`config.mk`:
```
export PLATFORM = ihp-sg13g2
export DESIGN_NAME = fetch_unit
export DESIGN_NICKNAME = d
export VERILOG_FILES = /design/src/rtl/fetch_pkg.sv /design/src/rtl/fetch_fifo.sv /design/src/rtl/fetch_unit_checker.sv /design/src/rtl/fetch_unit.sv
export SDC_FILE = /design/constraint.sdc
export NUM_CORES = 1
export LEC_CHECK = 0
export BUFFER_PORTS_ARGS = -buffer_cell sg13g2_buf_2
export CORE_MARGIN = 25
export CORE_UTILIZATION = 40
export DETAILED_ROUTE_END_ITERATION = 10
export MAX_ROUTING_LAYER = Metal4
export SKIP_CTS_REPAIR_TIMING = 1
export SLEW_MARGIN = 20
export SYNTH_ARGS = -nofsm -noshare
export SYNTH_HDL_FRONTEND = slang
export SYNTH_SLANG_ARGS = --single-unit
```
`constraint.sdc`:
```
create_clock -name clk_i -period 3.9 [get_ports clk_i]
set_clock_uncertainty 0.15 [all_clocks]
set_input_delay 0.39 -clock clk_i [delete_from_list [all_inputs] [get_ports clk_i]]
set_output_delay 0.39 -clock clk_i [all_outputs]
set_load 0.01 [all_outputs]
```
`src/rtl/fetch_pkg.sv`:
```
// Shared constants and types for the instruction fetch front end.
package fetch_pkg;

  localparam logic [31:0] NOP_INST         = 32'h0000_0013;
  localparam logic [31:0] DEFAULT_RESET_PC = 32'h0000_0000;

  typedef struct packed {
    logic [31:0] inst;
    logic [31:0] pc;
  } fetch_entry_t;

  function automatic logic [31:0] word_align(input logic [31:0] addr);
    return {addr[31:2], 2'b00};
  endfunction

endpackage

```
`src/rtl/fetch_fifo.sv`:
```
// Synchronous instruction buffer of fetch_entry_t; flush empties it in one cycle.
module fetch_fifo
  import fetch_pkg::*;
#(
  parameter int           DEPTH       = 4,
  parameter fetch_entry_t RESET_ENTRY = '0
) (
  input  logic                   clk_i,
  input  logic                   rst_ni,
  input  logic                   push,
  input  fetch_entry_t           wdata,
  input  logic                   pop,
  input  logic                   flush,
  output fetch_entry_t           rdata,
  output logic [$clog2(DEPTH):0] count_o,
  output logic                   full_o,
  output logic                   empty_o
);

  localparam int AW = $clog2(DEPTH);

  fetch_entry_t  mem_r [DEPTH];
  logic [AW-1:0] wr_ptr_r;
  logic [AW-1:0] rd_ptr_r;
  logic [AW:0]   count_r;

  // Storage, pointers and occupancy.
  always_ff @(posedge clk_i) begin
    if (!rst_ni) begin
      wr_ptr_r <= '0;
      rd_ptr_r <= '0;
      count_r  <= '0;
      for (int i = 0; i < DEPTH; i++) begin
        mem_r[i] <= RESET_ENTRY;
      end
    end else if (flush) begin
      wr_ptr_r <= '0;
      rd_ptr_r <= '0;
      count_r  <= '0;
    end else begin
      if (push) begin
        mem_r[wr_ptr_r] <= wdata;
        wr_ptr_r        <= wr_ptr_r + AW'(1'b1);
      end
      if (pop) begin
        rd_ptr_r <= rd_ptr_r + AW'(1'b1);
      end
      count_r <= count_r + (AW+1)'(push) - (AW+1)'(pop);
    end
  end

  assign rdata   = mem_r[rd_ptr_r];
  assign count_o = count_r;
  assign full_o  = (count_r == (AW+1)'(DEPTH));
  assign empty_o = (count_r == '0);

endmodule

```
`src/rtl/fetch_unit_checker.sv`:
```
// Simulation-only protocol checks for fetch_unit.
module fetch_unit_checker #(
  parameter int CW = 3
) (
  input logic          clk_i,
  input logic          rst_ni,
  input logic          imem_rvalid_i,
  input logic [CW-1:0] outstanding,
  input logic          push,
  input logic          full
);

  // Responses must match an outstanding read; the credit rule keeps the buffer from overflowing.
  always @(posedge clk_i) begin
    if (rst_ni) begin
      assert (!(imem_rvalid_i && (outstanding == '0)))
        else $error("imem_rvalid_i with no read outstanding");
      assert (!(push && full))
        else $error("push into a full instruction buffer");
    end
  end

endmodule

```
`src/rtl/fetch_unit.sv`:
```
// Instruction fetch front end: PC generation, credit-limited reads, stale-response discard
// and a decode-facing buffer. FETCH_BYPASS_EN forwards responses to decode when the buffer is empty.
module fetch_unit
  import fetch_pkg::*;
#(
  parameter logic [31:0] RESET_PC   = DEFAULT_RESET_PC,
  parameter int          FIFO_DEPTH = 4
) (
  input  logic        clk_i,
  input  logic        rst_ni,
  output logic        imem_req_o,
  output logic [31:0] imem_addr_o,
  input  logic        imem_gnt_i,
  input  logic        imem_rvalid_i,
  input  logic [31:0] imem_rdata_i,
  input  logic        redirect_i,
  input  logic [31:0] redirect_pc_i,
  output logic        inst_valid_o,
  input  logic        inst_ready_i,
  output logic [31:0] inst_o,
  output logic [31:0] inst_pc_o
);

  localparam int           CW          = $clog2(FIFO_DEPTH) + 1;
  localparam logic [31:0]  BOOT_PC     = {RESET_PC[31:2], 2'b00};
  localparam logic [CW:0]  DEPTH_LIMIT = (CW+1)'(FIFO_DEPTH);
  localparam fetch_entry_t RESET_ENTRY = '{inst: NOP_INST, pc: BOOT_PC};

  logic [31:0]   fpc_r;
  logic [31:0]   rsp_pc_r;
  logic [CW-1:0] outstanding_r;
  logic [CW-1:0] discard_r;

  logic [CW-1:0] fifo_count_s;
  logic          fifo_full_s;
  logic          fifo_empty_s;
  fetch_entry_t  head_s;
  fetch_entry_t  push_entry_s;
  logic [31:0]   redirect_pc_s;
  logic          credit_s;
  logic          req_s;
  logic          grant_s;
  logic          resp_s;
  logic          accept_s;
  logic          push_s;
  logic          pop_s;

  assign redirect_pc_s = word_align(redirect_pc_i);

  // Buffered plus in-flight words may never exceed the buffer; held low while in reset.
  assign credit_s = ({1'b0, fifo_count_s} + {1'b0, outstanding_r}) < DEPTH_LIMIT;
  assign req_s    = rst_ni && !redirect_i && credit_s;
  assign grant_s  = req_s && imem_gnt_i;
  assign resp_s   = imem_rvalid_i && (outstanding_r != '0);
  assign accept_s = resp_s && !redirect_i && (discard_r == '0);

  assign imem_req_o  = req_s;
  assign imem_addr_o = fpc_r;

  // Fetch PC, response PC, in-flight and discard counters.
  always_ff @(posedge clk_i) begin
    if (!rst_ni) begin
      fpc_r         <= BOOT_PC;
      rsp_pc_r      <= BOOT_PC;
      outstanding_r <= '0;
      discard_r     <= '0;
    end else begin
      outstanding_r <= outstanding_r + CW'(grant_s) - CW'(resp_s);
      if (redirect_i) begin
        fpc_r     <= redirect_pc_s;
        rsp_pc_r  <= redirect_pc_s;
        discard_r <= outstanding_r - CW'(resp_s);
      end else begin
        if (grant_s) begin
          fpc_r <= fpc_r + 32'd4;
        end
        if (accept_s) begin
          rsp_pc_r <= rsp_pc_r + 32'd4;
        end
        if (resp_s && (discard_r != '0)) begin
          discard_r <= discard_r - CW'(1'b1);
        end
      end
    end
  end

  assign push_entry_s = '{inst: imem_rdata_i, pc: rsp_pc_r};
  assign pop_s        = inst_valid_o && inst_ready_i && !redirect_i && !fifo_empty_s;

`ifdef FETCH_BYPASS_EN
  assign push_s = accept_s && !(fifo_empty_s && inst_ready_i);

  // Empty buffer: the accepted response goes straight to decode.
  always_comb begin
    inst_valid_o = !fifo_empty_s;
    inst_o       = head_s.inst;
    inst_pc_o    = head_s.pc;
    if (fifo_empty_s && accept_s) begin
      inst_valid_o = 1'b1;
      inst_o       = imem_rdata_i;
      inst_pc_o    = rsp_pc_r;
    end else begin
      inst_valid_o = !fifo_empty_s;
    end
  end
`else
  assign push_s = accept_s;

  // Decode sees only the registered buffer head.
  always_comb begin
    inst_valid_o = !fifo_empty_s;
    inst_o       = head_s.inst;
    inst_pc_o    = head_s.pc;
  end
`endif

  fetch_fifo #(
    .DEPTH       (FIFO_DEPTH),
    .RESET_ENTRY (RESET_ENTRY)
  ) u_fifo (
    .clk_i   (clk_i),
    .rst_ni  (rst_ni),
    .push    (push_s),
    .wdata   (push_entry_s),
    .pop     (pop_s),
    .flush   (redirect_i),
    .rdata   (head_s),
    .count_o (fifo_count_s),
    .full_o  (fifo_full_s),
    .empty_o (fifo_empty_s)
  );

  fetch_unit_checker #(
    .CW (CW)
  ) u_checker (
    .clk_i         (clk_i),
    .rst_ni        (rst_ni),
    .imem_rvalid_i (imem_rvalid_i),
    .outstanding   (outstanding_r),
    .push          (push_s),
    .full          (fifo_full_s)
  );

endmodule

```
==> key figures, run 1 <==
Clock network
  – CTS sink cnt: ~320
  – Max Root-Sink Buffers: 3
  – H-tree Lvls: 3
  – Register clock-pin slew on the reported worst setup and hold paths: 0.03 ns
  – Root buf cell: buf_8
  – Num CTS Buffers: 50
  – CTS tree: done
  – Worst skew pair latency: approximately 0.34 ns

Yosys
  – Synth top area share: 52.4%
  – Top cell type by total area after synthesis: dfrbpq_1
  – Flop and latch count out of synthesis: 323
  – Mapped Avg Cell Area: 17.6 um2
  – Register area share after synthesis: 52.4%
  – Mapped Cells: between 1.5k and 2k
  – Number of library cell types mapped by synthesis: 36
  – Commonest cells post-synth: 412 x nand2_1, 323 x dfrbpq_1, 217 x o21ai_1
  – Synthesis Warnings: 1
  – Most common cell in the netlist: nand2_1
  – Top FF cell, synth: dfrbpq_1
  – Synth top area cells: dfrbpq_1 52%, nand2_1 9.9%, mux4_1 7.8%
  – Mapped cell area: slightly above 30000 um2

Setup path
  – CP Max Fanout: 8
  – CP Launch Type: flop
  – Worst R2R Path Depth: 8
  – CP top delay family: buffers and inverters
  – Worst Setup EP: inst_pc_o[8]
  – Crit path DAT: approximately 2.0 ns
  – Slowest cell on crit path: buf_1
  – Crit-path max cell delay: 0.44 ns
  – Worst r2r dst: u_fifo.mem_r[1][51]$_SDFFCE_PN0P_
  – R2R Setup Slk: 1.42 ns
  – Critical Path, Cell by Cell: buf_1, buf_1, mux4_1, buf_2
  – Worst Setup End Kind: primary output
  – Buf/Inv on CP: 3
  – CP Depth: 4
  – Origin of the critical flop-to-flop path: discard_r[0]$_SDFFE_PN0P_
  – Req. time, crit path: about 3.4 ns
  – Most used cell, CP: buf_1
  – WS Path Type: reg -> out

Floorplan
  – Die width: 325 um
  – Row Count: 72
  – Die area: 105000 um2
  – Tapcells: 0
  – Initial core utilization: 40.5%
  – Core ar.: around 75000 um2
  – Io pins: 168
  – Die Ht: 325 um

Global routing
  – Busiest layer in global routing: Metal2
  – Metal4 usage: 0.00793%
  – Largest net degree at the start of global routing: 9
  – Initial antenna violation count: 0
  – First-pass GRT wire length: 95400 um
  – Total track usage: 10.4%
  – Global route overflow: 0
  – Vias in the first global route: ~14k
  – Metal2 Resource Use GR: 18.2%
  – Metal3 Usage GRT: 12.4%

Outcome
  – Status: complete, no violations

Timing
  – FMAX: 391 MHz
  – Hold Slack: between 0.09 and 0.1 ns
  – Slew Limit Fails: 0
  – Final Setup Violations: 0
  – Worst slew pin tran: around 0.9 ns
  – Slew HR: 65.0%
  – Tmin final: 2.56 ns
  – Max-fanout violation count: 0
  – Fin. Hold Viols: 0
  – Period Utilization, post-route: 65.6%
  – Setup total negative slack: 0 ns
  – RSZ-0062 raised after global routing: false

Routing
  – First drt pass iteration count: 5
  – Total via count in the routed design: 13.2k
  – Routed vias/inst: 5.83
  – Starting DRT DRC Count: 706
  – Post-route antenna net violation count: 0
  – Drt total wl: roughly 62000 um
  – Avg WL per Cell: approximately 28 um
  – Drt drc: 0

Finish
  – Share of cells above drive strength 1: 10.4%
  – Register area: 15800 um2
  – ANT cells: 0
  – Fillers: 4282
  – P&R area growth vs syn: 19.1%
  – Nets: 2329
  – Fin util: 48.2%
  – Multi-input gate area: 12200 um2

Power
  – Leakage power: 2590 nW
  – Maximum VDD drop: 0.00384 V
  – Total power: around 7.9 mW
  – Power Density: 220 nW/um2

Placement
  – DP HPWL: between 40000 and 50000 um
  – Number of buffers inserted by port buffering: 161
  – GPL Wtd Cong: 0.615

Hold path
  – Hold Path Class: in -> reg

Run
  – MaxCap Viol Count: 0
-- worst reg2reg max path: stages (launching register included) --
cell and delay [ns]:
dfrbpq_1 0.21, nor3_1 0.19, nand3_1 0.23, nor4_1 0.69, buf_1 0.33, buf_1 0.22, buf_1 0.19, nand2_1 0.08
o21ai_1 0.05
-- power by group --
part / internal [mW] / switching (mW) / total (mW)
Sequential: 4.54 / 0.0503 / 4.59
Clock: 1.98 / 1.02 / 3.00
Combinational: 0.114 / 0.205 / 0.319
Total: 6.64 / 1.27 / 7.92
-- worst min path at each step --
stage                                      startpoint                                end  slack [ns]  cells past startpoint
finish                               imem_rdata_i[13]  u_fifo.mem_r[2][45]$_SDFFCE_PN0P_        0.09                      3
global route                         imem_rdata_i[14]  u_fifo.mem_r[1][46]$_SDFFCE_PN0P_        0.05                      3
CTS                                   imem_rdata_i[2]  u_fifo.mem_r[2][34]$_SDFFCE_PN0P_        0.05                      3
detailed placement  u_fifo.mem_r[2][17]$_SDFFCE_PN0P_  u_fifo.mem_r[2][17]$_SDFFCE_PN0P_        0.14                      2
global placement    u_fifo.mem_r[1][41]$_SDFFCE_PN0P_  u_fifo.mem_r[1][41]$_SDFFCE_PN0P_        0.14                      2
floorplan           u_fifo.mem_r[1][34]$_SDFFCE_PN0P_  u_fifo.mem_r[1][34]$_SDFFCE_PN0P_        0.13                      2
-- flip-flops by register name, indices dropped and copies added (netlist names), named ones only --
signal           flops
u_fifo.rd_ptr_r      2
u_fifo.wr_ptr_r      2
u_fifo.mem_r       248
rsp_pc_r            30
outstanding_r        3
u_fifo.count_o       3
discard_r            3
imem_addr_o         30
-- layout by cell type, fill, tap and decap left out, types with 9 or more instances in the layout --
cell type  synthesis  final
buf_1             81    176
buf_2             49    165
a22oi_1           39     39
and3_1            10     10
a21oi_1           89     89
nor4_1            28     28
mux4_1            62     62
nand2b_1          35     35
xnor2_1           35     35
nor2b_1           14     14
buf_8              7      9
dfrbpq_1         323    323
or2_1              9      9
inv_1             62     62
nand4_1           19     19
nor3_1            45     45
o21ai_1          217    217
tiehi              1    323
mux2_1            10     10
nand2_1          412    412
nand3_1           34     34
nor2_1            40     40
and4_1             9      9
buf_16             0     49
-- metal layers --
| metal | up-vias | routed length [um] |
|---|---|---|
| Metal1 | 6949 | - |
| Metal2 | 6027 | 32700 |
| Metal3 | 228 | 28400 |
| Metal4 | 0 | 1380 |
| Metal5 | - | 0 |
-- final cells by class --
| class | instances | share of cell area (%) |
|---|---|---|
| clock buffers | 58 | 6.77 |
| inverters | 62 | 0.938 |
| multi-input cells | 1154 | 34.0 |
| flip-flops and latches | 323 | 44.0 |
| tie cells | 327 | 6.60 |
| repair buffers | 341 | 7.71 |
-- per-stage QoR --
| stage | setup slack (ns) | std cells | area, um2 |
|---|---|---|---|
| 6_report | 1.34 | 2265 | 36000 |
| 5_1_grt | 1.14 | 2265 | 36000 |
| 4_1_cts | 1.26 | 2265 | 36000 |
| 3_5_place_dp | 1.33 | 2207 | 33500 |
| 3_3_place_gp | 1.34 | 2207 | 33500 |
| 2_1_floorplan | 2.35 | 2044 | 32500 |
-- cell families after synthesis --
| kind of cell | share of synthesized area [%] |
|---|---|
| flops | 52.4 |
| compound gates | 10.9 |
| other cells | 0.0481 |
| buf+inv | 7.06 |
| xor+xnor | 1.92 |
| mux | 8.43 |
| simple gates | 19.2 |
(Power assumes the default switching activity.)
==> inputs of run 2 (changes only) <==
- ABC_AREA: unset -> 1
- clock period: 3.9 -> 2.2 ns (I/O delays scaled with it)
==> key figures, run 2 <==
Run
  – MaxCap Viol Count: 0

Setup path
  – Origin of the critical flop-to-flop path: rsp_pc_r[3]$_SDFFE_PN0P_
  – Req. time, crit path: 2.24 ns
  – Crit path DAT: 2.39 ns
  – Buf/Inv on CP: 12
  – Critical path origin: rsp_pc_r[3]$_SDFFE_PN0P_
  – Critical Path, Cell by Cell: nand2_2, nor2_2, nand2_2, nor2_2, nand4_1, nor3_2, nand4_1, buf_2, buf_1, nor3_2, buf_1, buf_1, buf_1, buf_1, buf_1, buf_1, buf_1, buf_1, buf_1, buf_1, a21oi_1, a22oi_1, a21oi_1
  – CP Launch Type: flop
  – Most used cell, CP: buf_1
  – CP top delay family: buffers and inverters
  – CP Max Fanout: 3
  – WS Path Type: reg -> reg
  – CP Depth: 23
  – Slowest cell on crit path: dfrbpq_2
  – Worst R2R Path Depth: 23
  – Worst Setup End Kind: flop
  – R2R Setup Slk: -0.14 ns
  – Crit-path max cell delay: ~0.18 ns

Power
  – Total power: 14.6 mW
  – Power Density: 401 nW/um2
  – Maximum VDD drop: slightly above 0.009 V
  – Leakage power: between 2000 and 2500 nW

Routing
  – Wl on Metal2: 33000 um
  – Drt drc: 0
  – Metal3 WL post-DR: 30900 um
  – Avg WL per Cell: 26.1 um
  – Post-route antenna net violation count: 0
  – First drt pass iteration count: 6
  – Routed vias/inst: 5.77
  – Drt total wl: around 66000 um
  – Total via count in the routed design: ~15k
  – Starting DRT DRC Count: about 830
  – Metal4 WL: 2000 um

Yosys
  – Flop and latch count out of synthesis: around 320
  – Top cell type by total area after synthesis: dfrbpq_1
  – Number of library cell types mapped by synthesis: 33
  – Synth top area share: a little under three fifths
  – Most common cell in the netlist: nand2_1
  – Mapped cell area: about 28000 um2
  – Mapped Avg Cell Area: around 16 um2
  – Synth top area cells: dfrbpq_1 56%, nand2_1 12%, o21ai_1 9.0%
  – Commonest cells post-synth: 470 x nand2_1, 323 x dfrbpq_1, 278 x o21ai_1
  – Register area share after synthesis: ~56%
  – Synthesis Warnings: 1
  – Mapped Cells: 1799
  – Top FF cell, synth: dfrbpq_1

Timing
  – Worst setup margin: -0.143 ns
  – Worst slew pin tran: 0.275 ns
  – Slew Limit Fails: 0
  – FMAX: 427 MHz
  – Slew HR: 89.0%
  – RSZ-0062 raised after global routing: true
  – Period Utilization, post-route: 107%
  – Max-fanout violation count: 0
  – Final Setup Violations: 15
  – Fin. Hold Viols: 0
  – Tmin final: roughly 2.3 ns

Floorplan
  – Die width: 315 um
  – Io pins: 168
  – Die area: 99400 um2
  – Die Ht: 315 um
  – Tapcells: 0
  – Row Count: ~70
  – Core ar.: between 60000 and 70000 um2
  – Initial core utilization: 40.8%

Clock network
  – Max Root-Sink Buffers: 3
  – Worst skew pair latency: between 0.3 and 0.4 ns
  – CTS tree: done
  – H-tree Lvls: 3
  – Root buf cell: buf_8
  – CTS sink cnt: 323
  – Register clock-pin slew on the reported worst setup and hold paths: 0.03 ns
  – Num CTS Buffers: 50

Global routing
  – Vias in the first global route: 14.6k
  – First-pass GRT wire length: 99000 um
  – Initial antenna violation count: 1
  – Total track usage: between 10% and 20%
  – Global route overflow: 0
  – Largest net degree at the start of global routing: 9

Placement
  – Number of buffers inserted by port buffering: 161
  – DP HPWL: 50700 um
  – GPL Wtd Cong: ~0.66
  – Placed cells: 2381

Finish
  – Nets: about 2.6k
  – Fin util: a little over half
  – Commonest cells after routing, fill and taps aside: 463 x nand2_1, 323 x tiehi, 318 x dfrbpq_1
  – Share of cells above drive strength 1: 12.1%
  – Most common cell after layout, fill and taps aside: nand2_1
  – Top reg by flops: u_fifo.mem_r
  – Fin cells: approximately 2.5k
  – Largest register FFs: 248
  – P&R area growth vs syn: 29.0%

Hold path
  – Hold Crit Depth: 3
  – Worst hold start: imem_rdata_i[23]
  – Hold Path Class: in -> reg

Outcome
  – Status: finished, violations left
  – Failing checks: setup timing
[run 2: logic make-up (layout without fill, tap and decap cells)]
group | Yosys count | after routing | share of synthesized area, %
AO/OA/AOI/OAI | 607 | 607 | 20.6
XOR/XNOR | 9 | 9 | 0.464
buffers and inverters | 240 | 637 | 5.79
flip-flops | 323 | 323 | 56.2
multiplexers | 1 | 1 | 0.0644
other | 2 | 328 | 0.0516
AND/OR/NAND/NOR | 617 | 617 | 16.9
[run 2: layer usage]
| layer | global-route usage [%] | share of wire [%] |
|---|---|---|
| Metal4 | 0.220 | 3.0 |
| Metal2 | 19.4 | 50 |
| Metal5 | - | 0 |
| Metal3 | 14.4 | 47 |
[run 2: worst min-delay path, delay by kind of cell]
kind | cells | cell delay (ns)
compound gates | 1 | 0.07
simple gates | 1 | 0.09
buf+inv | 1 | 0.06
[run 2: metrics by stage]
| step | setup TNS, ns | hold WS [ns] | area [um2] | setup slack [ns] |
|---|---|---|---|---|
| 6_report | -1.17 | 0.00753 | 36300 | -0.143 |
| 3_5_place_dp | -0.294 | 0.131 | 32800 | -0.0862 |
| 4_1_cts | -0.454 | -0.0652 | 35200 | -0.119 |
| 3_3_place_gp | -0.0737 | 0.127 | 32800 | -0.0289 |
| 5_1_grt | -3.29 | 0.000534 | 36300 | -0.312 |
| 2_1_floorplan | -0.479 | 0.118 | 30500 | -0.124 |
[run 2: final cells by class]
class,count,area [um2]
diodes,1,5.44
clock buffers,58,2430
fillers,3936,32700
inverters,106,588
multi-input cells,1234,10800
flip-flops and latches,323,15800
tie cells,327,2370
repair buffers,473,4300
[run 2: where the power goes]
| part | switching [mW] | total, mW | internal, mW |
|---|---|---|---|
| clock | 1.79 | 5.31 | 3.52 |
| sequential | 0.0988 | 8.28 | 8.18 |
| combinational | 0.659 | 0.979 | 0.320 |
[run 2: final timing paths]
path	endpoint
max	rsp_pc_r[18]$_SDFFE_PN0P_
min	u_fifo.mem_r[0][55]$_SDFFCE_PN0P_
max reg2reg	rsp_pc_r[18]$_SDFFE_PN0P_
min reg2reg	u_fifo.mem_r[1][21]$_SDFFCE_PN0P_
